**config.mk**
```make
export PLATFORM = ihp-sg13g2
export DESIGN_NAME = io_responder_flat
export DESIGN_NICKNAME = d
export VERILOG_FILES = /design/src/rtl/io_responder_if.sv /design/src/rtl/io_responder.sv /design/src/flat_wrapper.sv
export SDC_FILE = /design/constraint.sdc
export NUM_CORES = 1
export LEC_CHECK = 0
export BUFFER_PORTS_ARGS = -buffer_cell sg13g2_buf_2
export CORE_ASPECT_RATIO = 1.2
export CORE_MARGIN = 30
export CORE_UTILIZATION = 50
export DETAILED_ROUTE_END_ITERATION = 6
export PLACE_DENSITY_LB_ADDON = 0.3
export SYNTH_ARGS = -nofsm -noshare
export SYNTH_HDL_FRONTEND = slang
export SYNTH_SLANG_ARGS = --single-unit
```
**constraint.sdc**
```tcl
create_clock -name clk -period 1.4 [get_ports clk]
set_input_delay 0.28 -clock clk [delete_from_list [all_inputs] [get_ports clk]]
set_output_delay 0.28 -clock clk [all_outputs]
set_load 0.02 [all_outputs]
```
**src/rtl/io_responder_if.sv**
```systemverilog
// Memory-mapped IO bus between the CPU's memory/IO router (master) and the device
// responder (slave).
interface io_responder_if;
    logic [31:0] addr;
    logic [31:0] write_data;
    logic        led_ctrl;
    logic        switch_ctrl;
    logic [15:0] io_read_data;

    modport master (
        output addr,
        output write_data,
        output led_ctrl,
        output switch_ctrl,
        input  io_read_data
    );

    modport slave (
        input  addr,
        input  write_data,
        input  led_ctrl,
        input  switch_ctrl,
        output io_read_data
    );
endinterface

```
**src/rtl/io_responder.sv**
```systemverilog
// Device-side IO responder: LED/7-segment registers, debounced switches and confirm
// button with a sticky clear-on-read flag, and a 4-digit active-low 7-segment scanner.
module io_responder #(
    parameter int unsigned DEBOUNCE_CNT = 500000,
    parameter int unsigned SCAN_DIV     = 100000
) (
    input  logic          clk,
    input  logic          rst_n,
    io_responder_if.slave bus,
    input  logic [15:0]   sw_raw,
    input  logic          btn_raw,
    output logic [15:0]   led,
    output logic [6:0]    seg_n,
    output logic [3:0]    an_n
);

    localparam logic [31:0] AddrLed = 32'hFFFF_FC60;
    localparam logic [31:0] AddrSeg = 32'hFFFF_FC64;
    localparam logic [31:0] AddrSw  = 32'hFFFF_FC70;
    localparam logic [31:0] AddrBtn = 32'hFFFF_FC74;

    localparam int unsigned DbW = (DEBOUNCE_CNT > 1) ? $clog2(DEBOUNCE_CNT) : 1;
    localparam int unsigned ScW = (SCAN_DIV > 1) ? $clog2(SCAN_DIV) : 1;
    localparam logic [DbW-1:0] DbMax = DbW'(DEBOUNCE_CNT - 1);
    localparam logic [ScW-1:0] ScMax = ScW'(SCAN_DIV - 1);

    // Bus decode
    logic wr_led, wr_seg, rd_btn;

    assign wr_led = bus.led_ctrl && (bus.addr == AddrLed);
    assign wr_seg = bus.led_ctrl && (bus.addr == AddrSeg);
    assign rd_btn = bus.switch_ctrl && (bus.addr == AddrBtn);

    logic unused_wdata;
    assign unused_wdata = ^bus.write_data[31:16];

    // Writable registers
    logic [15:0] led_q, seg_q;

    always_ff @(posedge clk or negedge rst_n) begin
        if (!rst_n) begin
            led_q <= '0;
            seg_q <= '0;
        end else begin
            if (wr_led) led_q <= bus.write_data[15:0];
            if (wr_seg) seg_q <= bus.write_data[15:0];
        end
    end

    assign led = led_q;

    // Two-flop synchronisers for the asynchronous inputs
    logic [15:0] sw_meta_q, sw_sync_q;
    logic        btn_meta_q, btn_sync_q;

    always_ff @(posedge clk or negedge rst_n) begin
        if (!rst_n) begin
            sw_meta_q  <= '0;
            sw_sync_q  <= '0;
            btn_meta_q <= 1'b0;
            btn_sync_q <= 1'b0;
        end else begin
            sw_meta_q  <= sw_raw;
            sw_sync_q  <= sw_meta_q;
            btn_meta_q <= btn_raw;
            btn_sync_q <= btn_meta_q;
        end
    end

    // Debouncers: any return to the stable value restarts the count
    logic [15:0]    sw_stable_q, sw_stable_d;
    logic [DbW-1:0] sw_cnt_q, sw_cnt_d;
    logic           btn_stable_q, btn_stable_d;
    logic [DbW-1:0] btn_cnt_q, btn_cnt_d;
    logic           btn_rise;
    logic           btn_flag_q, btn_flag_d;

    always_comb begin
        sw_cnt_d    = '0;
        sw_stable_d = sw_stable_q;
        if (sw_sync_q != sw_stable_q) begin
            if (sw_cnt_q == DbMax) begin
                sw_stable_d = sw_sync_q;
            end else begin
                sw_cnt_d = sw_cnt_q + DbW'(1);
            end
        end
    end

    always_comb begin
        btn_cnt_d    = '0;
        btn_stable_d = btn_stable_q;
        if (btn_sync_q != btn_stable_q) begin
            if (btn_cnt_q == DbMax) begin
                btn_stable_d = btn_sync_q;
            end else begin
                btn_cnt_d = btn_cnt_q + DbW'(1);
            end
        end
    end

    // Set beats the clear from a coincident BTN read
    assign btn_rise   = btn_stable_d & ~btn_stable_q;
    assign btn_flag_d = btn_rise | (btn_flag_q & ~rd_btn);

    always_ff @(posedge clk or negedge rst_n) begin
        if (!rst_n) begin
            sw_stable_q  <= '0;
            sw_cnt_q     <= '0;
            btn_stable_q <= 1'b0;
            btn_cnt_q    <= '0;
            btn_flag_q   <= 1'b0;
        end else begin
            sw_stable_q  <= sw_stable_d;
            sw_cnt_q     <= sw_cnt_d;
            btn_stable_q <= btn_stable_d;
            btn_cnt_q    <= btn_cnt_d;
            btn_flag_q   <= btn_flag_d;
        end
    end

    // Combinational read mux; reads see pre-write register values
    logic [15:0] rd_data;

    always_comb begin
        rd_data = '0;
        if (bus.switch_ctrl) begin
            case (bus.addr)
                AddrLed: rd_data = led_q;
                AddrSeg: rd_data = seg_q;
                AddrSw:  rd_data = sw_stable_q;
                AddrBtn: rd_data = {15'd0, btn_flag_q};
                default: rd_data = '0;
            endcase
        end
    end

    assign bus.io_read_data = rd_data;

    // 7-segment scanner
    logic [ScW-1:0] scan_cnt_q, scan_cnt_d;
    logic [1:0]     digit_q, digit_d;
    logic [3:0]     nibble;
    logic [3:0]     an_n_q, an_n_d;
    logic [6:0]     seg_n_q, seg_n_d;

    function automatic logic [6:0] hex_to_seg(input logic [3:0] nib);
        logic [6:0] s;
        case (nib)
            4'h0:    s = 7'b0000001;
            4'h1:    s = 7'b1001111;
            4'h2:    s = 7'b0010010;
            4'h3:    s = 7'b0000110;
            4'h4:    s = 7'b1001100;
            4'h5:    s = 7'b0100100;
            4'h6:    s = 7'b0100000;
            4'h7:    s = 7'b0001111;
            4'h8:    s = 7'b0000000;
            4'h9:    s = 7'b0000100;
            4'hA:    s = 7'b0001000;
            4'hB:    s = 7'b1100000;
            4'hC:    s = 7'b0110001;
            4'hD:    s = 7'b1000010;
            4'hE:    s = 7'b0110000;
            default: s = 7'b0111000;
        endcase
        return s;
    endfunction

    always_comb begin
        scan_cnt_d = scan_cnt_q + ScW'(1);
        digit_d    = digit_q;
        if (scan_cnt_q == ScMax) begin
            scan_cnt_d = '0;
            digit_d    = digit_q + 2'd1;
        end
    end

    always_comb begin
        case (digit_q)
            2'd0:    nibble = seg_q[3:0];
            2'd1:    nibble = seg_q[7:4];
            2'd2:    nibble = seg_q[11:8];
            default: nibble = seg_q[15:12];
        endcase
    end

    // Display outputs lag the digit index by one cycle
    assign an_n_d  = ~(4'b0001 << digit_q);
    assign seg_n_d = hex_to_seg(nibble);

    always_ff @(posedge clk or negedge rst_n) begin
        if (!rst_n) begin
            scan_cnt_q <= '0;
            digit_q    <= 2'd0;
            an_n_q     <= 4'b1110;
            seg_n_q    <= 7'b0000001;
        end else begin
            scan_cnt_q <= scan_cnt_d;
            digit_q    <= digit_d;
            an_n_q     <= an_n_d;
            seg_n_q    <= seg_n_d;
        end
    end

    assign an_n  = an_n_q;
    assign seg_n = seg_n_q;

    a_an_onehot: assert property (@(posedge clk) disable iff (!rst_n) $onehot(~an_n));
    a_sw_cnt_range: assert property (@(posedge clk) disable iff (!rst_n) sw_cnt_q <= DbMax);
    a_scan_range: assert property (@(posedge clk) disable iff (!rst_n) scan_cnt_q <= ScMax);

endmodule

```
**src/flat_wrapper.sv**
```systemverilog
// flat-port wrapper written by rule: the top's interface ports become plain ports
module io_responder_flat 
#(
    parameter int unsigned DEBOUNCE_CNT = 500000,
    parameter int unsigned SCAN_DIV     = 100000
)
  (clk, rst_n, sw_raw, btn_raw, led, seg_n, an_n, bus_addr, bus_write_data, bus_led_ctrl, bus_switch_ctrl, bus_io_read_data);
  io_responder_if bus_i ();
  input  logic clk;
  input  logic rst_n;
  input  logic [15:0] sw_raw;
  input  logic btn_raw;
  output logic [15:0] led;
  output logic [6:0] seg_n;
  output logic [3:0] an_n;
  input wire logic [$bits(bus_i.addr)-1:0] bus_addr;
  input wire logic [$bits(bus_i.write_data)-1:0] bus_write_data;
  input wire logic [$bits(bus_i.led_ctrl)-1:0] bus_led_ctrl;
  input wire logic [$bits(bus_i.switch_ctrl)-1:0] bus_switch_ctrl;
  output wire logic [$bits(bus_i.io_read_data)-1:0] bus_io_read_data;
  assign bus_i.addr = bus_addr;
  assign bus_i.write_data = bus_write_data;
  assign bus_i.led_ctrl = bus_led_ctrl;
  assign bus_i.switch_ctrl = bus_switch_ctrl;
  assign bus_io_read_data = bus_i.io_read_data;
  io_responder #(.DEBOUNCE_CNT(DEBOUNCE_CNT), .SCAN_DIV(SCAN_DIV)) u_core (.clk(clk), .rst_n(rst_n), .bus(bus_i), .sw_raw(sw_raw), .btn_raw(btn_raw), .led(led), .seg_n(seg_n), .an_n(an_n));
endmodule
```
---- Word-level counts from Yosys, hierarchy flattened ----
Memory sizes are Yosys's and may differ from the RTL's. A register that Yosys moved wholly into a read port is not among the register bits.
Cells that the tools add are included.
storage, ports and cells
  memory bits (read-only) ................. 112
  memories ................................ 1
  flip-flop bits (word level) ............. 145
memory list
  memory           words  bits a word  read ports  clocked after memory_dff  wr ports  line                 text
  (no name shown)  16     7            1           1                         0         io_responder.sv:149  case (nib)
cells by class
  add/sub/neg operators ................... 4
  reduce and logical (&&, ||, !) cells .... 6
  mux-type cells .......................... 10
  equal/unequal tests ..................... 11
  bitwise gates (word level) .............. 6
  shift-type cells ........................ 1
operator list
  kind                                                                    count
  32-bit equality test (second input constant)                            4
  19-bit 2-to-1 mux                                                       4
  16-bit one-hot mux with 4 select lines                                  1
  19-bit by 1-bit adder with 19-bit output (second input constant)        2
  19-bit equality test (second input constant)                            2
  17-bit by 1-bit adder with 17-bit output (second input constant)        1
  17-bit equality test (second input constant)                            1
  17-bit 2-to-1 mux                                                       1
  16-bit 2-to-1 mux                                                       1
  16-bit inequality test                                                  1
  4-bit one-hot mux with 3 select lines                                   1
  4-bit NOT                                                               1
  1-bit by 2-bit left shift with 4-bit output (first input constant)      1
  1-bit logical AND                                                       3
  2-bit by 1-bit adder with 2-bit output (second input constant)          1
  1-bit bitwise AND                                                       2
  2-bit by 1-bit equality test with 1-bit output (second input constant)  1
  2-bit equality test (second input constant)                             1
  2-bit logical NOT                                                       1
  1-bit 2-to-1 mux                                                        2
  1-bit NOT                                                               2
  2-bit AND reduction                                                     1
  1-bit logical NOT                                                       1
  1-bit inequality test                                                   1
  1-bit OR                                                                1

---- Logic depth before layout (Yosys ltp) ----
Gate-level depths: netlist of the first run.
  depth in word-level cells ............... 5
  mapped depth ............................ 8
  mapped depth without buffers ............ 5

---- Worst setup path before layout of the first run ----
Ideal clock, no wire load.
  path kind ............................... input to output
  start point ............................. in bus_addr[27]
  end point ............................... out bus_io_read_data[10]
  setup slack ............................. -0.021 ns
  path buffers ............................ 2
  stages .................................. 6
  arrival time ............................ 1.141 ns
  cell sequence ........................... nand4_1 nor4_2 nand4_1 buf_1 buf_1 nor2_1
on the way
  cells in the longest elaborated chain, start to end .. 3
  elaborated cells between the ends (all ways) .. 6
  those cells by class .................... eq/ne (4); mux (2)
RTL lines
  element                                     line                 text
  start: declaration                          flat_wrapper.sv:16   input wire logic [$bits(bus_i.addr)-1:0] bus_addr;
  32-bit equality test                        io_responder.sv:128  case (bus.addr)
  16-bit one-hot mux with 4 select lines (*)  io_responder.sv:128
  16-bit 2-to-1 mux (*)                       io_responder.sv:127  if (bus.switch_ctrl) begin
  end: declaration                            flat_wrapper.sv:20   output wire logic [$bits(bus_i.io_read_data)-1:0] bus_io_read_data;
Every way passes the cells marked *; elsewhere a longest branch is shown, timed or not.

---- Worst setup path in the final report of the first run ----
  start point ............................. in bus_addr[10]
  end point ............................... out bus_io_read_data[11]
Same word-level chain as after synthesis.

==> results.md, run 1 <==
Setup path:
- By startpoint and endpoint, the worst setup path is classified as primary input to output pin.
- The endpoint class of the critical path is an output pin.
- Setup slack on the worst reg-to-reg path comes out at around 0.13 ns.
- Along the worst path, the maximum fanout reaches 8.
- The signal arrival time at the worst endpoint is about 1.2 ns.
- The largest individual stage delay along the critical path comes from the cell sg13g2_nor4_2.
- STA classifies the critical path startpoint as a primary input.
- The critical path's largest stage delay is 0.18 ns.
- The worst path required time is approximately 1.1 ns.
- Walking the worst path, the cells encountered are buf_2 > nand4_1 > nor4_2 > nand4_1 > buf_4 > buf_8 > nor2_1 > buf_2.

Clocking:
- The clock reaches the later pin of the worst-skew pair after around 0.37 ns.
- The clock passes through at most 3 buffers.
- The cell at the root of the clock tree is sg13g2_buf_8.
- Counting every sink on the clock net gives roughly 150.
- CTS built an H-tree with a depth of 5.
- The clock slew seen by the registers of the worst setup and hold paths is roughly 0.03 ns.
- The number of buffers added by the clock tree synthesis step is just under 50.
- The CTS tree is built.

GRT:
- Summed over all layers, the global routing overflow is 0.
- The via count of the first global-routing pass is 5045.
- The number of antenna violations at the first check in global routing is 0.
- The overall fraction of global-route tracks in use is 0.0650.
- The first global-routing pass estimated 35500 um of wire.
- Entering global routing, the biggest net connects 17 pins.

STA:
- Dividing the final minimum period by the clock period gives 1.04.
- At the pin with the least slew margin, the transition time is 0.325 ns.
- The max-fanout violation count is 1.
- Setup violations remaining at the end of the flow were counted as 16.
- The hold violation total from the final report is 0.
- The final-report max-slew violation count is 0.
- Setup repair after global routing could not meet its margin everywhere.
- The highest achievable clock rate is approximately 690 MHz.
- Final hold analysis gives a worst-case slack of about 0.12 ns.
- The final critical path time including I/O delays and setup is ~1.5 ns.
- The relative slew slack is 0.870.
- The final worst setup slack is -0.0564 ns.
- The clock tree skew after final layout is ~0.0078 ns.

Floorplanning:
- The die area is approximately 0.047 mm^2.
- The initial utilization of the core area, before any placement, comes to 0.508.
- The core area is about 0.024 mm^2.
- The number of top-level pins is roughly 130.
- The die is slightly above 200 um wide.
- The inserted tap cell count is 0.
- The chip height is 232 um.
- The number of rows in the core area is 45.

Placement:
- The count of input and output buffers is about 110.
- After detailed placement, the design holds a cell count of about 710.
- The half-perimeter wire length after detailed placement is 17700 um.
- At the end of routability-driven placement, the weighted congestion stood at between 0.6 and 0.7.

Status:
- The flow ran to the end, but the final reports show violations.
- The final reports fail on max-fanout violations, negative setup slack.

Cells and area:
- The count of filler cells inserted in the layout is about 1.1k.
- The antenna cell count is 0.
- The area growth from synthesis to layout is 27.8%.
- The number of nets in the layout is slightly below 900.
- The fraction of layout instances using a drive strength above 1 is 0.264.
- Measured on the finished design, the core utilization comes to 0.649.
- The final non-filler cell total is between 700 and 800.

Pwr:
- The final total power is about 0.011 W.
- The leakage power is 668 nW.
- IR analysis of the VDD net gives a maximum drop of between 10000 and 15000 uV.
- Power spread over the standard cell area amounts to between 700 and 800 mW/mm^2.

Synthesis:
- The number of synthesis warnings is 1.
- The cell count after synthesis is approximately 560.
- The number of different library cells in the post-synthesis netlist is 34.
- The library cell with the largest summed area after synthesis is sg13g2_dfrbpq_1.
- For this run, the leading register cell type out of synthesis is sg13g2_dfrbpq_1.
- The top-area cell type share of the netlist area is 0.603.
- The synthesized netlist net count is 646.
- Counting flops and latches in the post-synthesis netlist gives about 150.
- A synthesized cell averages 22.0 um^2.
- Sorting the synthesized cells by area gives the leading types as sg13g2_dfrbpq_1 (60%), sg13g2_mux2_1 (9.6%), sg13g2_xnor2_1 (6.5%), sg13g2_nor2_1 (3.9%), sg13g2_xor2_1 (1.9%).
- The cell area that synthesis handed to floorplanning was 0.0123 mm^2.
- The register area share after synthesis is 0.603.

Route:
- The first detailed-routing pass took 4 iterations.
- For this block, the via count after detailed routing is ~4.8k.
- Summed over all layers, the routed wires come to 23000 um.
- The routed wirelength normalized by instance count is 28.9 um.
- The number of antenna-violating nets in the routed design is 0.
- The first routing iteration left 172 violations.
- In the routed design, unresolved DRC markers number 0.
- After detailed routing, the number of vias per cell comes to 6.01.

Flow run:
- The max-cap violation count is 0.

Hold path:
- The class of the most critical hold timing path is primary input to register.
## where the power goes
part | switching, W | internal (W) | total (W)
sequential | 0.0000486 | 0.00595 | 0.00600
combinational | 0.000135 | 0.000150 | 0.000285
clock | 0.00144 | 0.00340 | 0.00484
## cells in the mapped netlist, drive strengths merged (2+ instances only)
cell    instances
mux4            5
mux2           65
nand2b         11
nand3          16
and4            3
or2             3
dfrbpq        152
nor4           13
xnor2          55
xor2           16
a21oi           2
nand4          19
nor2b           8
and2            4
buf            27
inv            22
o21ai           8
nand2          27
nor2           70
nor3           15
a22oi          17
## area by class of cell
type / count / area, um^2 / area share
sequential: 152 / 7450 / 0.472
multi-input combinational: 360 / 4490 / 0.284
timing repair buffer: 204 / 2190 / 0.139
clock buffer: 49 / 1500 / 0.0953
inverter: 22 / 120 / 0.00759
clock inverter: 8 / 43.5 / 0.00276
## cell families after synthesis
family,after synthesis,share of synthesized area
AO/OA/AOI/OAI,28,0.0233
buffers and inverters,49,0.0385
XOR/XNOR,71,0.0835
AND/OR/NAND/NOR,191,0.141
flip-flops,152,0.603
multiplexers,70,0.111
## metrics by stage
stage | setup slack, ns | area, um^2 | setup TNS (ns)
after CTS | -0.0439 | 15600 | -0.448
after detailed placement | -0.0919 | 13600 | -2.60
after global routing | -0.134 | 15800 | -1.58
after global placement | -0.0745 | 13600 | -2.61
after floorplan | -0.0206 | 12300 | -0.204
final | -0.0564 | 15800 | -0.455
## placed cells by master (no fill, tap or decap), types with 19 or more instances in the layout
master,n
sg13g2_xnor2_1,55
sg13g2_buf_8,49
sg13g2_dfrbpq_1,152
sg13g2_nand4_1,19
sg13g2_inv_1,30
sg13g2_buf_2,107
sg13g2_nor2_1,54
sg13g2_buf_1,55
sg13g2_nand2_1,26
sg13g2_mux2_1,65
## layer usage
| layer | track usage | wire length [um] |
|---|---|---|
| Metal5 | 0 | 0 |
| Metal4 | 0.00184 | 508 |
| Metal3 | 0.0979 | 9610 |
| Metal2 | 0.168 | 12900 |
## worst paths after layout
path | from | end | cells after the start
min reg2reg | u_core.sw_meta_q[5] | u_core.sw_sync_q[5] | 0
max in group asynchronous | rst_n | u_core.scan_cnt_q[0] | 3
max reg2reg | u_core.sw_cnt_q[2] | u_core.sw_stable_q[1] | 7
max | bus_addr[10] | bus_io_read_data[11] | 8
min in group asynchronous | rst_n | u_core.scan_cnt_q[7] | 2
min | bus_write_data[15] | u_core.led[15] | 2
## worst max-delay path: cells and delay by family
kind	cells	cell delay, ns
buffers and inverters	4	0.39
and+or+nand+nor	4	0.50
## flip-flops by register name, summed over array words and instances (netlist names), 4 cells and up
name                cells
u_core.sw_stable_q     16
u_core.sw_cnt_q        19
u_core.seg_q           16
u_core.seg_n            7
u_core.sw_meta_q       16
u_core.sw_sync_q       16
u_core.scan_cnt_q      17
u_core.led             16
u_core.btn_cnt_q       19
u_core.an_n             4
## repair_timing
action,in CTS,in global routing
hold buffers,17,0
setup buffers,4,4
hold endpoints to repair,17,0
gates resized for setup,26,10
endpoints found under the setup margin,14,38
pin swaps,4,12
Power figures use the tool's default switching activity.
==> run 2: changes to the inputs <==
--- a/config.mk
+++ b/config.mk
@@ -12,2 +12,3 @@
 export DETAILED_ROUTE_END_ITERATION = 6
+export GPL_TIMING_DRIVEN = 0
 export PLACE_DENSITY_LB_ADDON = 0.3
--- a/constraint.sdc
+++ b/constraint.sdc
@@ -3,2 +3,2 @@
 set_output_delay 0.28 -clock clk [all_outputs]
-set_load 0.02 [all_outputs]
+set_load 0.01 [all_outputs]
==> run 2 against run 1 <==
  * Global-route usage is 0.36 points higher
  * Critical path type unchanged
  * Setup slack worse by 0.028 ns
  * The flow still finishes with violations (max-fanout violations, negative setup slack)
  * Non-clock buffer count is 16 higher
  * Critical path depth is 1 higher
  * Critical endpoint is now bus_io_read_data[5]
  * Hold slack worse by 0.0026 ns
==> results.md, run 2 (synthesized netlist as in run 1, its figures left out) <==
STA:
- The relative slew slack is 0.889.
- Across the routed clock network, the largest skew measured is roughly 0.0093 ns.
- Setup repair after global routing could not meet its margin everywhere.
- Subtracting the final worst setup slack from the clock period gives approximately 1.5 ns.
- The max-fanout violation count is 1.
- Static timing analysis puts the maximum clock frequency at around 670 MHz.
- The slew at the pin closest to its max-slew limit is 0.278 ns.
- Of the available clock period, the critical path in the final layout requires 1.06.
- The final worst setup slack is -0.0847 ns.
- The final number of setup-violating endpoints is 15.
- The hold violation total from the final report came to 0.
- The final-report max-slew violation count came to 0.

Floorplanning:
- In this run the count of I/O pins placed on the die edge is 128.
- The number of rows in the core area is 45.
- The core area is roughly 0.024 mm^2.
- The initial utilization of the core area, before any placement, comes to 0.508.
- The floorplan step set the die height to between 200 and 250 um.
- The die area is ~0.047 mm^2.
- The inserted tap cell count is 0.
- The overall die width is just over 200 um.

Setup path:
- The endpoint class of the critical path is an output pin.
- STA puts the critical path data arrival time at 1.20 ns.
- The worst-case register-to-register setup slack is ~0.07 ns.
- The most critical setup path has its startpoint at bus_addr[29].
- In this run the critical register-to-register path is captured at u_core.sw_stable_q[11].
- STA classifies the critical path startpoint as a primary input.
- In this run the critical register-to-register path is launched from u_core.sw_cnt_q[10].
- Along the worst path, the maximum fanout reaches 3.
- Following the worst setup path forward leads to its endpoint at bus_io_read_data[5].
- The worst setup path is of the primary input to output pin kind.
- The worst path required time is ~1.1 ns.
- The worst register-to-register path has a depth of 8.

Cells and area:
- The final layout contains between 800 and 900 nets.
- Measured on the finished design, the core utilization comes to 0.659.
- 0 antenna diodes ended up in the layout.
- The area growth from synthesis to layout is 29.8%.
- The commonest non-fill, non-tap cell in the layout is sg13g2_dfrbpq_1.
- The largest registers in the layout are u_core.btn_cnt_q: 19 flops, u_core.sw_cnt_q: 19 flops, u_core.scan_cnt_q: 17 flops.
- The library cells used most frequently in the layout, excluding fill and tap cells, are sg13g2_dfrbpq_1 (144), sg13g2_buf_2 (120), sg13g2_mux2_1 (65), sg13g2_buf_1 (61), sg13g2_nor2_1 (56).
- Of the cells placed in the final design, the portion with a size suffix greater than 1 is 0.284.
- The count of filler cells inserted in the layout is 1060.

GRT:
- Metal2 is the most crowded layer.
- The maximum number of pins on one net before global-route repair is 17.
- The number of antenna violations at the first check in global routing is 0.
- The Metal4 track utilization from global routing is 0.
- In the global route stage, Metal3 resource usage came out at 0.104.
- The global-route wire length before repair is 36800 um.
- The via count of the first global-routing pass came to 5039.
- The global-route congestion overflow total is 0.
- The global-route Metal2 utilization is 0.179.
- The overall fraction of global-route tracks in use is 0.0686.

Route:
- The detail route stage leaves a number of antenna-violating nets equal to 0.
- The wire length after detailed routing is approximately 25000 um.
- For this block, the initial DRC count from the detailed router was between 200 and 250.
- The via-per-instance ratio is between 6 and 7.
- After detailed routing, the number of remaining DRC violations is 0.
- The total via count in the routed design is between 5k and 6k.
- The length of the first detailed-routing pass in iterations is 5.
- The routed wirelength normalized by instance count is 30.6 um.

Clocking:
- The CTS tree is built.
- The maximum buffer depth of the clock tree is 3.
- The number of buffers added by the clock tree synthesis step is slightly below 50.
- The H-tree depth is 5.
- For this design, the sink count on the clock tree is between 150 and 200.
- The cell at the root of the clock tree is sg13g2_buf_8.
- The clock slew seen by the registers of the worst setup and hold paths is roughly 0.030 ns.
- At the later pin of the worst-skew pair, clock insertion delay measures approximately 0.37 ns.

Placement:
- The pre-CTS setup slack is -0.413 ns.
- The congestion estimate from routability-driven global placement came to about 0.60.
- The count of input and output buffers is 110.
- The wire-length estimate of the detail-placed layout is around 18000 um.

Pwr:
- The leakage power is ~660 nW.
- Across the VDD grid, the largest voltage drop is 12700 uV.
- The cell area power density is about 700 mW/mm^2.

Flow run:
- The max-cap violation count is 0.

Hold path:
- The path class of the tightest hold or removal check is primary input to register.

Status:
- The run finished, with violations left.
- The checks that failed: max-fanout violations, negative setup slack.
## run 2: layer usage
| metal | share of wire | wire (um) | vias to the layer above |
|---|---|---|---|
| Metal1 | - | - | 2538 |
| Metal2 | 0.54 | 13500 | 2317 |
| Metal5 | 0 | 0 | - |
| Metal3 | 0.42 | 10400 | 151 |
| Metal4 | 0.036 | 900 | 0 |
## run 2: worst min-delay path by stage
stage | from | endpoint | cells past startpoint
after floorplan | u_core.btn_meta_q | u_core.btn_sync_q | 0
after global placement | u_core.sw_meta_q[2] | u_core.sw_sync_q[2] | 0
after detailed placement | u_core.sw_meta_q[2] | u_core.sw_sync_q[2] | 0
after CTS | bus_write_data[9] | u_core.led[9] | 2
after global routing | bus_write_data[2] | u_core.seg_q[2] | 2
final | bus_write_data[11] | u_core.seg_q[11] | 2
## run 2: critical path, cell delays in order
cell	delay, ns
sg13g2_buf_16	0.05
sg13g2_nand4_1	0.13
sg13g2_nor4_2	0.18
sg13g2_nand4_1	0.11
sg13g2_buf_2	0.11
sg13g2_buf_8	0.08
sg13g2_buf_1	0.08
sg13g2_nor2_2	0.08
sg13g2_buf_8	0.10
## run 2: metrics by stage
stage	total power, W	instances	hold slack (ns)	instance area, um^2	setup TNS (ns)
2_1_floorplan	0.00612	561	0.184	12300	0
3_3_place_gp	0.00628	671	0.184	13300	-135.02
3_5_place_dp	0.00629	712	0.184	13600	-13.39
4_1_cts	0.0112	793	0.0875	15800	-0.744
5_1_grt	0.0115	811	0.0924	16000	-2.41
6_report	0.0112	811	0.115	16000	-0.824
## run 2: timing repair
item | 4_1_cts | 5_1_grt
endpoints found under the hold margin | 17 | 0
setup buffers | 8 | 19
resized for setup | 42 | 23
hold buffers | 17 | 0
endpoints found under the setup margin | 53 | 69
pin swaps | 16 | 18
## run 2: area by class of cell
type | count | area [um^2] | area share
timing repair buffer | 194 | 2030 | 0.127
sequential | 152 | 7460 | 0.465
clock buffer | 49 | 1500 | 0.0938
inverter | 22 | 120 | 0.00747
clock inverter | 8 | 43.5 | 0.00272
multi-input combinational | 360 | 4500 | 0.281
buffer | 26 | 368 | 0.0230
## run 2: where the power goes
part | total (W) | switching, W | internal (W)
Clock | 0.00489 | 0.00149 | 0.00340
Sequential | 0.00600 | 0.0000467 | 0.00596
Combinational | 0.000287 | 0.000138 | 0.000149
==> run 3: changes to the inputs <==
Settings changed: ABC_AREA set to 1.
==> run 3 against run 2 <==
  * The flow still finishes with violations (max-fanout violations, negative setup slack)
  * Routed wire length increased by 11%
  * Critical path depth increased by 4
  * Clock power about the same
  * Register-to-register slack got worse by 0.25 ns
  * Critical endpoint is now bus_io_read_data[11]
  * Total power increased by 0.26%
  * Clock skew increased by 0.0028 ns
  * First-iteration DRC count increased by 81%
  * Sequential share of layout area decreased by 1.5 points
  * Synthesized area decreased by 3.6%
  * Highest routed layer unchanged
==> results.md, run 3 <==
Floorplanning:
- The effective utilization at floorplan is 0.511.
- The design received a total of 0 well taps at floorplan.
- The core area is around 0.023 mm^2.
- For this design the top-level I/O count stands at about 130.
- The floorplan has 44 rows.
- The die is 201 um wide.
- The die area is 0.0460 mm^2.
- The chip height is 229 um.

STA:
- Across all setup checks in the final design, the least slack found is -0.486 ns.
- The max-fanout violation count came to 1.
- The final number of setup-violating endpoints is 42.
- For the finished layout, the period the worst path requires is roughly 1.9 ns.
- At the pin with the least slew margin, the transition time is 0.454 ns.
- The clock tree skew after final layout is 0.0122 ns.
- Dividing the final minimum period by the clock period gives 1.35.
- The final-report max-slew violation count came to 0.
- Setup repair after global routing could not meet its margin everywhere.
- The hold violation total from the final report came to 0.
- The worst pin sits at a relative slew slack of 0.819.
- For this run, the top clock speed supported by timing is roughly 530 MHz.
- The tightest hold path in the finished design has a slack of between 0.1 and 0.15 ns.
- The final-layout setup total negative slack is -8.64 ns.

Setup path:
- Of all nets on the critical path, the largest fanout is 8.
- The worst setup path is captured at an output pin.
- The signal arrival time at the worst endpoint is approximately 1.6 ns.
- The worst-case register-to-register setup slack is -0.18 ns.
- Broken down by cell family, the worst path's largest delay share belongs to simple AND/OR/NAND/NOR gates.
- The capture point of the worst reg-to-reg path is u_core.sw_cnt_q[17].
- The highest-delay cell along the critical path is sg13g2_nor4_1.
- Together, buffers and inverters on the worst path number 6.
- The number of cells on the worst reg-to-reg path is 12.
- The largest single stage delay on the critical path is approximately 0.17 ns.
- The worst path required time is roughly 1.1 ns.
- The signal on the critical path passes through buf_8 > nand4_1 > nor4_1 > nand4_1 > buf_2 > nor2_2 > nand2_2 > inv_4 > buf_8 > buf_16 > a22oi_1 > a21oi_2 > buf_2.
- The category of the critical setup timing path is primary input to output pin.
- The startpoint type of the worst setup path is a primary input.
- The startpoint of the worst-slack reg-to-reg timing path is u_core.sw_cnt_q[0].

Clocking:
- The H-tree depth is 5.
- The tree is rooted in a sg13g2_buf_8.
- The maximum buffer depth of the clock tree is 3.
- The clock slew seen by the registers of the worst setup and hold paths is 0.02 ns.
- The clock latency on the worst-skew pair is about 0.37 ns.
- Clock tree synthesis inserted a total of 49 buffers.
- CTS saw between 150 and 200 sinks.
- TritonCTS built the clock tree.

Synthesis:
- The cell count after synthesis came out at 658.
- In this run, synthesis produced a sequential element count of around 150.
- The register area share after synthesis is 0.625.
- The synthesized netlist net count is between 700 and 800.
- After synthesis, the cell types taking the most area are sg13g2_dfrbpq_1 (63%), sg13g2_nor2_1 (4.9%), sg13g2_nand2_1 (4.5%), sg13g2_inv_1 (4.1%), sg13g2_o21ai_1 (3.5%).
- The number of different library cells in the post-synthesis netlist is 27.
- The number of synthesis warnings is 1.
- The largest total area in the synthesized netlist belongs to sg13g2_dfrbpq_1.
- The commonest cells after synthesis are sg13g2_dfrbpq_1 (152), sg13g2_inv_1 (89), sg13g2_nor2_1 (80), sg13g2_nand2_1 (74), sg13g2_o21ai_1 (46).
- Summing every instance area after synthesis gives 0.0119 mm^2.
- The most frequent cell after synthesis is sg13g2_dfrbpq_1.
- The top-area cell type share of the netlist area is 0.625.
- The most frequently used flop master after synthesis is sg13g2_dfrbpq_1.
- The average instance in the mapped netlist occupies about 18 um^2.

Hold path:
- The worst hold path cell count is 3.
- The path with the worst hold slack has its endpoint at u_core.led[4].
- The beginning of the worst hold path is bus_write_data[4].
- The class of the most critical hold timing path is primary input to register.

Status:
- The flow ran to the end, but the final reports show violations.
- The checks that failed: max-fanout violations, negative setup slack.

Placement:
- At the end of routability-driven placement, the weighted congestion stood at between 0.5 and 0.6.
- OpenSTA, run right after detailed placement, puts the worst setup slack at -0.814 ns.
- Counting tap cells, the placed design contains a total of 810 instances.
- Port buffering added ~110 buffers.
- Detailed placement finished with a half-perimeter wire length of 19300 um.

Route:
- The wire length after detailed routing is around 28000 um.
- After detailed routing, the average wire length per cell comes to about 28 um.
- Summed over all nets, wire length on Metal3 after detailed routing comes to just over 10000 um.
- The total Metal4 wirelength after detailed routing is ~1600 um.
- The total via count in the routed design is about 6k.
- The routed length on Metal2 is 15900 um.
- The first detailed-routing pass ran for 5 iterations.
- The via-per-instance ratio is 6.10.
- The count of nets left with antenna violations once routing finished came out at 0.
- In this run, the number of DRC markers left after iteration 0 of detailed routing was 407.
- The DRC violation count after routing is 0.

Pwr:
- The largest vdd supply drop is about 12000 uV.
- The cell area power density is just under 700 mW/mm^2.
- The analysis attributes to cell leakage a power of ~580 nW.

Cells and area:
- The fraction of layout instances using a drive strength above 1 is 0.313.
- Once layout is complete, the utilization of the core stands at 0.711.
- The number of nets in the layout is ~1.1k.
- Leaving out fill and tap cells, the most frequent cells in the layout are sg13g2_dfrbpq_1 (139), sg13g2_buf_2 (130), sg13g2_buf_1 (112), sg13g2_inv_1 (85), sg13g2_nor2_1 (62).
- The filler cells instantiated in the layout total between 900 and 1k.
- The number of antenna diodes in the final layout is 0.
- The library cell used most frequently in the layout, excluding fill and tap cells, is sg13g2_dfrbpq_1.
- After the flow finishes, the layout carries non-filler instances totaling ~980.
- Relative to the synthesized area, the layout overhead comes to 39.3%.
- The largest registers in the layout are u_core.btn_cnt_q: 19 flops, u_core.sw_cnt_q: 19 flops, u_core.scan_cnt_q: 17 flops.

Flow run:
- The tool flagged a number of max-cap violations equal to 0.

GRT:
- Across every metal layer, demand over resource in global routing totals 0.0796.
- The via count of the first global-routing pass is 6073.
- The global-route wire length before repair is about 42000 um.
- Entering global routing, the biggest net connects 17 pins.
- The global-route congestion overflow total is 0.
- The number of antenna violations at the first check in global routing came to 0.
[run 3: metrics by stage]
stage | power, W | area, um^2
after floorplan | 0.00611 | 12000
after global placement | 0.00626 | 13000
after detailed placement | 0.00628 | 13300
after CTS | 0.0112 | 16300
after global routing | 0.0114 | 16600
final | 0.0112 | 16600
[run 3: area by class of cell]
class / instances / area (um^2) / area share
plain buffers: 14 / 200 / 0.0120
flip-flops and latches: 152 / 7470 / 0.450
inverters: 89 / 513 / 0.0310
repair buffers: 270 / 2680 / 0.161
multi-input cells: 400 / 4160 / 0.251
clock buffers: 51 / 1520 / 0.0916
clock inverters: 8 / 43.5 / 0.00263
[run 3: report_power, final]
group | switching, W | total, W | internal, W
Clock | 0.00150 | 0.00492 | 0.00342
Combinational | 0.000149 | 0.000291 | 0.000141
Sequential | 0.0000427 | 0.00600 | 0.00596
Total | 0.00169 | 0.0112 | 0.00952
[run 3: worst reg2reg max path, stage by stage (launching register included)]
cell and delay, ns:
sg13g2_dfrbpq_2 0.18, sg13g2_nand3_1 0.17, sg13g2_nor3_2 0.12, sg13g2_nand4_1 0.11, sg13g2_buf_2 0.11, sg13g2_nor3_2 0.10, sg13g2_nand4_1 0.17, sg13g2_nor3_2 0.14
sg13g2_buf_2 0.12, sg13g2_nand2_2 0.06, sg13g2_nor2b_2 0.08, sg13g2_nor2_2 0.06, sg13g2_nor2_2 0.05
[run 3: worst max-delay path by stage]
stage | start | end | depth (start not counted)
finish | bus_addr[12] | bus_io_read_data[11] | 13
global route | bus_addr[12] | bus_io_read_data[10] | 14
CTS | bus_addr[12] | bus_io_read_data[11] | 13
detailed placement | bus_addr[5] | bus_io_read_data[11] | 12
global placement | rst_n | u_core.scan_cnt_q[11] | 1
floorplan | bus_addr[6] | bus_io_read_data[13] | 9
[run 3: timing repair]
action / 4_1_cts / 5_1_grt
endpoints found under the hold margin: 17 / 0
endpoints found under the setup margin: 83 / 102
pin swaps: 44 / 43
resized for setup: 90 / 56
setup buffers: 158 / 36
hold buffers: 17 / 0
[run 3: layer usage]
metal,up-vias,part of all wire,global-route usage
Metal1,2954,-,-
Metal2,2786,0.58,0.223
Metal3,259,0.37,0.104
Metal4,0,0.058,0.00472
Metal5,-,0,0
[run 3: kinds of logic (layout without fill, tap and decap cells)]
kind of cell              after synthesis  count (layout)  synth area share
xor gates and xnor gates               27              27            0.0329
DFF                                   152             152             0.625
buffers and inverters                 106             432            0.0510
AOI/OAI and AO/OA                      78              78            0.0669
and+or+nand+nor                       280             280             0.201
muxes                                  15              15            0.0229
